==> config.mk <==
export PLATFORM = asap7
export DESIGN_NAME = demux_stream_n_flat
export DESIGN_NICKNAME = d
export VERILOG_FILES = /design/src/rtl/demux_stream_n_if.sv /design/src/rtl/demux_stream_n.sv /design/src/flat_wrapper.sv
export SDC_FILE = /design/constraint.sdc
export NUM_CORES = 1
export LEC_CHECK = 0
export BUFFER_PORTS_ARGS = -buffer_cell BUFx2_ASAP7_75t_R
export CAP_MARGIN = 5
export CORE_ASPECT_RATIO = 0.8
export CORE_MARGIN = 0.5
export CORE_UTILIZATION = 25
export CORNER = BC
export DETAILED_ROUTE_END_ITERATION = 8
export HOLD_SLACK_MARGIN = 12.0
export SYNTH_ARGS = -nofsm -noshare
export SYNTH_HDL_FRONTEND = slang
export SYNTH_SLANG_ARGS = --single-unit
==> constraint.sdc <==
# times in ps, capacitances in fF
create_clock -name clk -period 580 [get_ports clk]
set_clock_uncertainty 10 [all_clocks]
set_input_delay 58 -clock clk [delete_from_list [all_inputs] [get_ports clk]]
set_output_delay 58 -clock clk [all_outputs]
set_load 2 [all_outputs]
==> src/rtl/demux_stream_n_if.sv <==
// Handshake bundle for demux_stream_n: one upstream valid/ready port
// and N downstream valid/ready channels packed side by side.
interface demux_stream_n_if #(
    parameter int W     = 16,
    parameter int N     = 4,
    parameter int SEL_W = 4
);
    logic [W-1:0]     input_data;
    logic [SEL_W-1:0] select;
    logic             input_valid;
    logic             input_ready;
    logic [N*W-1:0]   output_data;
    logic [N-1:0]     output_valid;
    logic [N-1:0]     output_ready;

    // Producer of words and consumer of the channels.
    modport master (
        output input_data,
        output select,
        output input_valid,
        output output_ready,
        input  input_ready,
        input  output_data,
        input  output_valid
    );

    // The demultiplexer itself.
    modport slave (
        input  input_data,
        input  select,
        input  input_valid,
        input  output_ready,
        output input_ready,
        output output_data,
        output output_valid
    );
endinterface

==> src/rtl/demux_stream_n.sv <==
// Registered 1-to-N stream demultiplexer: each accepted word lands in the
// single-entry register of its selected channel; bad selects are dropped and counted.
module demux_stream_n #(
    parameter int W         = 16,
    parameter int N         = 4,
    parameter int SEL_W     = 4,
    parameter bit ZERO_IDLE = 1'b1
) (
    input  logic              clk,
    input  logic              rst_n,
    demux_stream_n_if.slave   s,
    input  logic              err_clear,
    output logic [7:0]        drop_count,
    output logic              sel_error
);

    logic [N-1:0][W-1:0] data_q;
    logic [N-1:0][W-1:0] data_d;
    logic [N-1:0]        valid_q;
    logic [N-1:0]        valid_d;
    logic [N-1:0]        sel_hit;
    logic                sel_ok;
    logic                accept;
    logic                bad_xfer;
    logic [7:0]          drop_q;
    logic [7:0]          drop_d;
    logic                sel_err_q;
    logic                sel_err_d;

    // One-hot decode of the select; an all-zero result marks an out-of-range select,
    // which avoids ever indexing a channel vector with an illegal value.
    always_comb begin
        sel_hit = '0;
        for (int k = 0; k < N; k++) begin
            sel_hit[k] = (s.select == SEL_W'(k));
        end
    end

    assign sel_ok = |sel_hit;

    // Ready looks only at the addressed channel, so a stalled channel never blocks others.
    assign s.input_ready = !sel_ok || |(sel_hit & (~valid_q | s.output_ready));
    assign accept        = s.input_valid && s.input_ready;
    assign bad_xfer      = s.input_valid && !sel_ok;

    // NOTE: every output of a combinational block gets a default first so no path can infer a latch.
    always_comb begin
        valid_d = valid_q;
        data_d  = data_q;
        for (int k = 0; k < N; k++) begin
            if (accept && sel_hit[k]) begin
                valid_d[k] = 1'b1;
                data_d[k]  = s.input_data;
            end else if (valid_q[k] && s.output_ready[k]) begin
                valid_d[k] = 1'b0;
                if (ZERO_IDLE) begin
                    data_d[k] = '0;
                end
            end
        end
    end

    // A clear coinciding with a bad transfer leaves exactly that one drop recorded.
    always_comb begin
        drop_d    = drop_q;
        sel_err_d = sel_err_q;
        if (err_clear) begin
            drop_d    = bad_xfer ? 8'd1 : 8'd0;
            sel_err_d = bad_xfer;
        end else if (bad_xfer) begin
            sel_err_d = 1'b1;
            if (drop_q != 8'hFF) begin
                drop_d = drop_q + 8'd1;
            end
        end
    end

    // NOTE: the data registers are reset too, because output_data must read zero during reset.
    always_ff @(posedge clk or negedge rst_n) begin
        if (!rst_n) begin
            valid_q   <= '0;
            data_q    <= '0;
            drop_q    <= 8'd0;
            sel_err_q <= 1'b0;
        end else begin
            valid_q   <= valid_d;
            data_q    <= data_d;
            drop_q    <= drop_d;
            sel_err_q <= sel_err_d;
        end
    end

    assign s.output_data  = data_q;
    assign s.output_valid = valid_q;
    assign drop_count     = drop_q;
    assign sel_error      = sel_err_q;

endmodule

==> src/flat_wrapper.sv <==
// flat-port wrapper written by rule: the top's interface ports become plain ports
module demux_stream_n_flat 
#(
    parameter int W         = 16,
    parameter int N         = 4,
    parameter int SEL_W     = 4,
    parameter bit ZERO_IDLE = 1'b1
)
  (clk, rst_n, err_clear, drop_count, sel_error, s_input_data, s_select, s_input_valid, s_output_ready, s_input_ready, s_output_data, s_output_valid);
  demux_stream_n_if #(.W(W), .N(N), .SEL_W(SEL_W)) s_i ();
  input  logic clk;
  input  logic rst_n;
  input  logic err_clear;
  output logic [7:0] drop_count;
  output logic sel_error;
  input wire logic [$bits(s_i.input_data)-1:0] s_input_data;
  input wire logic [$bits(s_i.select)-1:0] s_select;
  input wire logic [$bits(s_i.input_valid)-1:0] s_input_valid;
  input wire logic [$bits(s_i.output_ready)-1:0] s_output_ready;
  output wire logic [$bits(s_i.input_ready)-1:0] s_input_ready;
  output wire logic [$bits(s_i.output_data)-1:0] s_output_data;
  output wire logic [$bits(s_i.output_valid)-1:0] s_output_valid;
  assign s_i.input_data = s_input_data;
  assign s_i.select = s_select;
  assign s_i.input_valid = s_input_valid;
  assign s_i.output_ready = s_output_ready;
  assign s_input_ready = s_i.input_ready;
  assign s_output_data = s_i.output_data;
  assign s_output_valid = s_i.output_valid;
  demux_stream_n #(.W(W), .N(N), .SEL_W(SEL_W), .ZERO_IDLE(ZERO_IDLE)) u_core (.clk(clk), .rst_n(rst_n), .s(s_i), .err_clear(err_clear), .drop_count(drop_count), .sel_error(sel_error));
endmodule
==> impl_metrics.ini, run 1 <==
[logic_synthesis]
synth.top_cell.area_share = 0.504
ys_seq_elements = 77
netlist.top_cell.by_area = DFFASRHQNx1_ASAP7_75t_R
netlist_top_cells_area = DFFASRHQNx1_ASAP7_75t_R 50%, NOR2x1_ASAP7_75t_R 7.6%, OA211x2_ASAP7_75t_R 7.3%
count_of_unique_library_cells_instantiated_by_yosys = 27
synth_sequential_area_ratio = 0.504
post_synthesis_instance_area_um2 = 57.9
yosysWarnings = 1
avgSynthCellArea_um2 = 0.141
synthesized_instance_count = 412

[finish]
layout_common_cells = 110 x BUFx2_ASAP7_75t_R, 81 x INVx1_ASAP7_75t_R, 77 x DFFASRHQNx1_ASAP7_75t_R, 77 x TIEHIx1_ASAP7_75t_R, 50 x NOR2x1_ASAP7_75t_R
finish.net_count = 615
area_growth_from_synthesis_to_layout_pct = 24.7
multi_input_comb_area_um2 = 23.1
sequential_cell_area_um2 = 29.2
antenna_cells_inserted = 0
post-route-util = 0.315
most_common_cell_after_layout_fill_and_taps_aside = BUFx2_ASAP7_75t_R
fillerInstances = 1117
fraction_of_layout_instances_using_a_drive_strength_above_1 = 0.345

[setup_path]
timing.critical_path.to_type = output port
timing_worst_setup_path_type = reg2out
worst_setup_path_start_kind = flop
cp.required_ps = 512
timing.reg2reg.setup_slack_ps = 327
cp_data_arrival_time_ps = 240
timing.critical_path.fanout_max = 19

[placed_design]
io_buffer_count = 105
gp_congestion = 0.536
hpwl_um = 1060

[timing]
worst_slew_pin_slew_ps = 244
finalCritPeriodShare = 0.530
finalSetupViolCount = 0
timing.max_slew.rel_slack = 0.236
timing.final.crit_period_ps = 308
holdWs_ps = 13.8
max_freq_mhz = 3250
finalMaxSlewViolations = 0
setup-tns-final_ps = 0
grt_setup_unrepaired = no
hold_viol_final = 0

[routing]
via_count = 4426
wl_m4_um = 157
antenna_left = 0
wl_per_cell_um = 2.08
first_pass_iters = 4
drt_first_iter_violations = 92
drc = 0
post_drt_via_cell_ratio = 6.40
m3_wl_um = 613
routedLengthm2_um = 607
route.final.wire_length_um = 1440

[power_and_ir_drop]
power_density_nw_per_um2 = 8460
report.power.total_w = 0.000611
max-vdd-ir-drop_mv = 1.88
total_leakage_power_nw = 32.3

[grt]
grt_max_degree = 44
grt_overflow_total = 0
grt_pass1_vias = 3952
grt_first_pass_wirelength_um = 2170
gr-usage-all-layers = 0.0680

[floorplanning]
fp.coreArea_um2 = 229
die-width_um = 18.0
effective_utilization_at_floorplan = 0.253
floorplan.die.height_um = 14.6
die_area_um2 = 263
std_cell_rows = 50
top_level_ports = 106

[cts]
ctsResizeCount = 0
clock_tree.htree_level_count = 3
maximum_count_of_clock_buffers_along_a_single_path = 2
clkSinkCount = 77
post-cts-setup-buffers = 0
cts_tree = built
cts.reportedPaths.clkPinSlew_ps = 19
cts_root_buf = BUFx4_ASAP7_75t_R
tritoncts.num_buffers = 9
insertion_delay_of_the_later_clocked_pin_in_the_worst_skew_pair_ps = 48
cts.hold.buffers_added = 3

[run_status]
run_status = complete, no violations

[hold_path]
worst_hold_path_type = in2async

[run]
max_cap_violations = 0
cell usage after synthesis:
library cell	count
NOR2x1_ASAP7_75t_R	50
AO31x2_ASAP7_75t_R	2
OA21x2_ASAP7_75t_R	18
AND3x2_ASAP7_75t_R	1
AND4x1_ASAP7_75t_R	1
BUFx6f_ASAP7_75t_R	5
DFFASRHQNx1_ASAP7_75t_R	77
NOR3x1_ASAP7_75t_R	1
AO21x2_ASAP7_75t_R	11
OR2x2_ASAP7_75t_R	3
AND2x2_ASAP7_75t_R	4
OR3x1_ASAP7_75t_R	7
OA211x2_ASAP7_75t_R	36
NAND2x2_ASAP7_75t_R	1
AND3x1_ASAP7_75t_R	20
OR4x1_ASAP7_75t_R	3
BUFx2_ASAP7_75t_R	12
AOI21x1_ASAP7_75t_R	1
INVx1_ASAP7_75t_R	81
AO21x1_ASAP7_75t_R	43
TIEHIx1_ASAP7_75t_R	1
OAI21x1_ASAP7_75t_R	23
AOI211x1_ASAP7_75t_R	1
NOR2x2_ASAP7_75t_R	1
NAND2x1_ASAP7_75t_R	3
BUFx3_ASAP7_75t_R	5
AND2x4_ASAP7_75t_R	1
logic make-up (layout without fill, tap and decap cells):
group	after synthesis	after routing	synth area share
AO/OA/AOI/OAI	135	135	0.248
AND/OR/NAND/NOR	96	96	0.151
other	1	77	0.000755
buffers and inverters	103	207	0.0964
flip-flops	77	77	0.504
worst paths after layout:
kind,to,startpoint,cells past startpoint
setup / recovery,s_input_ready,u_core.s.output_valid[1]$_DFFE_PN0P_,4
hold / removal,u_core.drop_count[1]$_DFFE_PN0P_,rst_n,1
setup reg to reg,u_core.s.output_data[12]$_DFFE_PN0P_,u_core.s.output_valid[0]$_DFFE_PN0P_,4
hold reg to reg,u_core.s.output_valid[3]$_DFFE_PN0P_,u_core.s.output_valid[3]$_DFFE_PN0P_,1
max in group asynchronous,u_core.s.output_data[19]$_DFFE_PN0P_,rst_n,2
min in group clk,u_core.s.output_data[8]$_DFFE_PN0P_,s_input_data[8],2
where the power goes:
group,switching (W),internal [W]
combinational,0.0000966,0.000100
sequential,0.0000362,0.000219
clock,0.0000715,0.0000868
area by class of cell:
type / instances / area share
Tap cell: 100 / 0.0404
Tie cell: 77 / 0.0466
Sequential cell: 77 / 0.404
Inverter: 81 / 0.0491
Clock inverter: 1 / 0.00141
Multi-Input combinational cell: 231 / 0.320
Clock buffer: 15 / 0.0275
Timing Repair Buffer: 110 / 0.111
critical path, cell delays in order (launching register included):
cell	delay (ps)
DFFASRHQNx1_ASAP7_75t_R	51
NOR2x2_ASAP7_75t_R	13
AOI211x1_ASAP7_75t_R	73
OR3x1_ASAP7_75t_R	36
BUFx2_ASAP7_75t_R	16
routing by layer:
metal,vias to the layer above,GRT usage,part of all wire
M7,-,0,0
M6,0,0,0
M5,0,0.0223,0.044
M4,66,0.0311,0.11
M3,275,0.116,0.43
M2,2466,0.167,0.42
M1,1619,-,-
registers in the layout (all words and copies together), names as in the netlist:
name,flops
u_core.s.output_data,64
u_core.s.output_valid,4
u_core.drop_count,8
u_core.sel_error,1
through the flow:
step	setup WS [ps]	area [um2]	cells
5_1_grt	265	72.2	692
3_5_place_dp	294	69.8	672
4_1_cts	271	72.1	691
3_3_place_gp	296	69.8	672
2_1_floorplan	351	61.2	488
6_report	272	72.2	692
No activity file was read; power rests on OpenSTA's default activity.
==> run 2, diff against run 1 <==
==> constraint.sdc (replaced) <==
# times in ps, capacitances in fF
create_clock -name clk -period 250 [get_ports clk]
set_clock_uncertainty 10 [all_clocks]
set_input_delay 25 -clock clk [delete_from_list [all_inputs] [get_ports clk]]
set_output_delay 25 -clock clk [all_outputs]
set_load 2 [all_outputs]
==> run 2 against run 1 <==
Total power grew 140%. First-iteration DRC count increased by 29%. Sequential power increased by 130%. Global-route usage increased by 0.22 points.
==> impl_metrics.ini, run 2 (synthesis gave the netlist of run 1 again) <==
[run_status]
run_status = complete, no violations

[timing]
timing.max_slew.rel_slack = 0.540
max_freq_mhz = 4150
hold_viol_final = 0
grt_setup_unrepaired = no
finalMaxSlewViolations = 0
worst_slew_pin_slew_ps = 147
finalSetupViolCount = 0
setup-tns-final_ps = 0
timing.final.crit_period_ps = 241
finalCritPeriodShare = 0.965

[placed_design]
io_buffer_count = 105
gp_congestion = 0.520
placedInstanceArea_um2 = 70.3
hpwl_um = 1030
placed_cells_incl_taps = 676

[setup_path]
cp_data_arrival_time_ps = 206
timing.reg2reg.setup_slack_ps = 38
r2r_end = u_core.s.output_valid[3]$_DFFE_PN0P_
worst_setup_path_start_kind = flop
timing.critical_path.to_type = output port
critical_path_buf_inv_count = 1
timing_worst_setup_path_type = reg2out
critical_path.reg2reg.startpoint = u_core.s.output_valid[3]$_DFFE_PN0P_
timing.reg2reg.worst_path_depth = 5
cp.required_ps = 215
timing.critical_path.fanout_max = 25
biggest_cell_delay_along_the_critical_path_ps = 50
worst_path_cell_chain = OA211x2 -> AO31x2 -> OR3x1 -> BUFx2
critical_path.slowest_cell = DFFASRHQNx1_ASAP7_75t_R
path_delay_family = compound AO/OA/AOI/OAI gates

[cts]
cts_tree = built
clkSinkCount = 77
cts_root_buf = BUFx4_ASAP7_75t_R
tritoncts.num_buffers = 9
maximum_count_of_clock_buffers_along_a_single_path = 2
insertion_delay_of_the_later_clocked_pin_in_the_worst_skew_pair_ps = 49
cts.reportedPaths.clkPinSlew_ps = 18
clock_tree.htree_level_count = 3

[floorplanning]
fp.coreArea_um2 = 229
effective_utilization_at_floorplan = 0.253
floorplan.die.height_um = 14.6
die-width_um = 18.0
die_area_um2 = 263
top_level_ports = 106
std_cell_rows = 50

[finish]
layoutNonFillerInstCount = 769
most_common_cell_after_layout_fill_and_taps_aside = BUFx2_ASAP7_75t_R
finish.net_count = 692
antenna_cells_inserted = 0
post-route-util = 0.340
layout_common_cells = 183 x BUFx2_ASAP7_75t_R, 81 x INVx1_ASAP7_75t_R, 77 x DFFASRHQNx1_ASAP7_75t_R, 77 x TIEHIx1_ASAP7_75t_R, 50 x NOR2x1_ASAP7_75t_R
area_growth_from_synthesis_to_layout_pct = 34.5
number_of_flip_flops_under_the_largest_register_name = 64
final_cell_area_um2 = 77.8
fraction_of_layout_instances_using_a_drive_strength_above_1 = 0.420

[power_and_ir_drop]
max-vdd-ir-drop_mv = 3.13
total_leakage_power_nw = 36.0
internal_power_w = 0.000949
power.share.switching = 0.342
reported_net_switching_power_w = 0.000494
logic_pwr_share = 0.349
p_seq_frac = 0.410
clock_power_share = 0.241
power_density_nw_per_um2 = 18500

[routing]
wl_per_cell_um = 1.94
post_drt_via_cell_ratio = 6.04
drt_first_iter_violations = 119
first_pass_iters = 3
antenna_left = 0
via_count = 4647
drc = 0
route.final.wire_length_um = 1490

[grt]
grt_pass1_vias = 4226
grt_overflow_total = 0
grt_first_pass_wirelength_um = 2240
grt_max_degree = 66
gr-usage-all-layers = 0.0702

[run]
max_cap_violations = 0

[hold_path]
worst_hold_path_type = in2async
==> run 2: through the flow <==
| step | power (W) | worst slack, ps | hold WS (ps) |
|---|---|---|---|
| 5_1_grt | 0.00150 | 0.136 | 12.3 |
| 3_3_place_gp | 0.00106 | 37.6 | 23.2 |
| 3_5_place_dp | 0.00106 | 37.6 | 23.3 |
| 4_1_cts | 0.00145 | 7.15 | 13.8 |
| 6_report | 0.00144 | 8.80 | 11.1 |
| 2_1_floorplan | 0.000889 | 59.6 | -1.90 |
==> run 2: what timing repair did <==
action                                 CTS  global route
resized for setup                        0             0
setup buffers                            0             0
hold buffers                            76             1
endpoints found under the hold margin  154             1
==> run 2: worst min-delay path, delay by kind of cell <==
family   cells  cell delay (ps)
buf+inv      5               62
==> run 2: per-layer routing <==
metal  track usage  vias to the layer above  wire, um
M1               -                     1773         -
M2           0.168                     2539       620
M3           0.128                      269       684
M4          0.0340                       66       150
M5          0.0147                        0        38
M6               0                        0         0
M7               0                        -         0
==> run 2: worst max-delay path by stage <==
| stage | from | slack, ps | endpoint | cells past startpoint |
|---|---|---|---|---|
| global placement | s_select[0] | 38 | u_core.s.output_data[55]$_DFFE_PN0P_ | 5 |
| floorplan | u_core.s.output_valid[1]$_DFFE_PN0P_ | 60 | u_core.s.output_data[16]$_DFFE_PN0P_ | 5 |
| global route | u_core.s.output_valid[3]$_DFFE_PN0P_ | 0.1 | s_input_ready | 4 |
| detailed placement | s_select[0] | 38 | u_core.s.output_data[55]$_DFFE_PN0P_ | 5 |
| CTS | u_core.s.output_valid[3]$_DFFE_PN0P_ | 7 | s_input_ready | 4 |
| finish | u_core.s.output_valid[3]$_DFFE_PN0P_ | 9 | s_input_ready | 4 |
==> run 2: final cells by class <==
class	instances	area, um2
Clock inverter	3	0.292
Multi-Input combinational cell	231	23.1
Tap cell	100	2.92
Sequential cell	77	29.2
Tie cell	77	3.37
Inverter	81	3.54
Clock buffer	13	1.63
Timing Repair Buffer	187	13.8
Fill cell	1179	151
==> run 2: power groups by stage <==
stage / clock, W / sequential (W) / combinational [W]
4_1_cts: 0.000353 / 0.000593 / 0.000506
2_1_floorplan: 0 / 0.000589 / 0.000300
5_1_grt: 0.000368 / 0.000599 / 0.000530
6_report: 0.000347 / 0.000592 / 0.000503
3_3_place_gp: 0 / 0.000605 / 0.000454
3_5_place_dp: 0 / 0.000602 / 0.000458
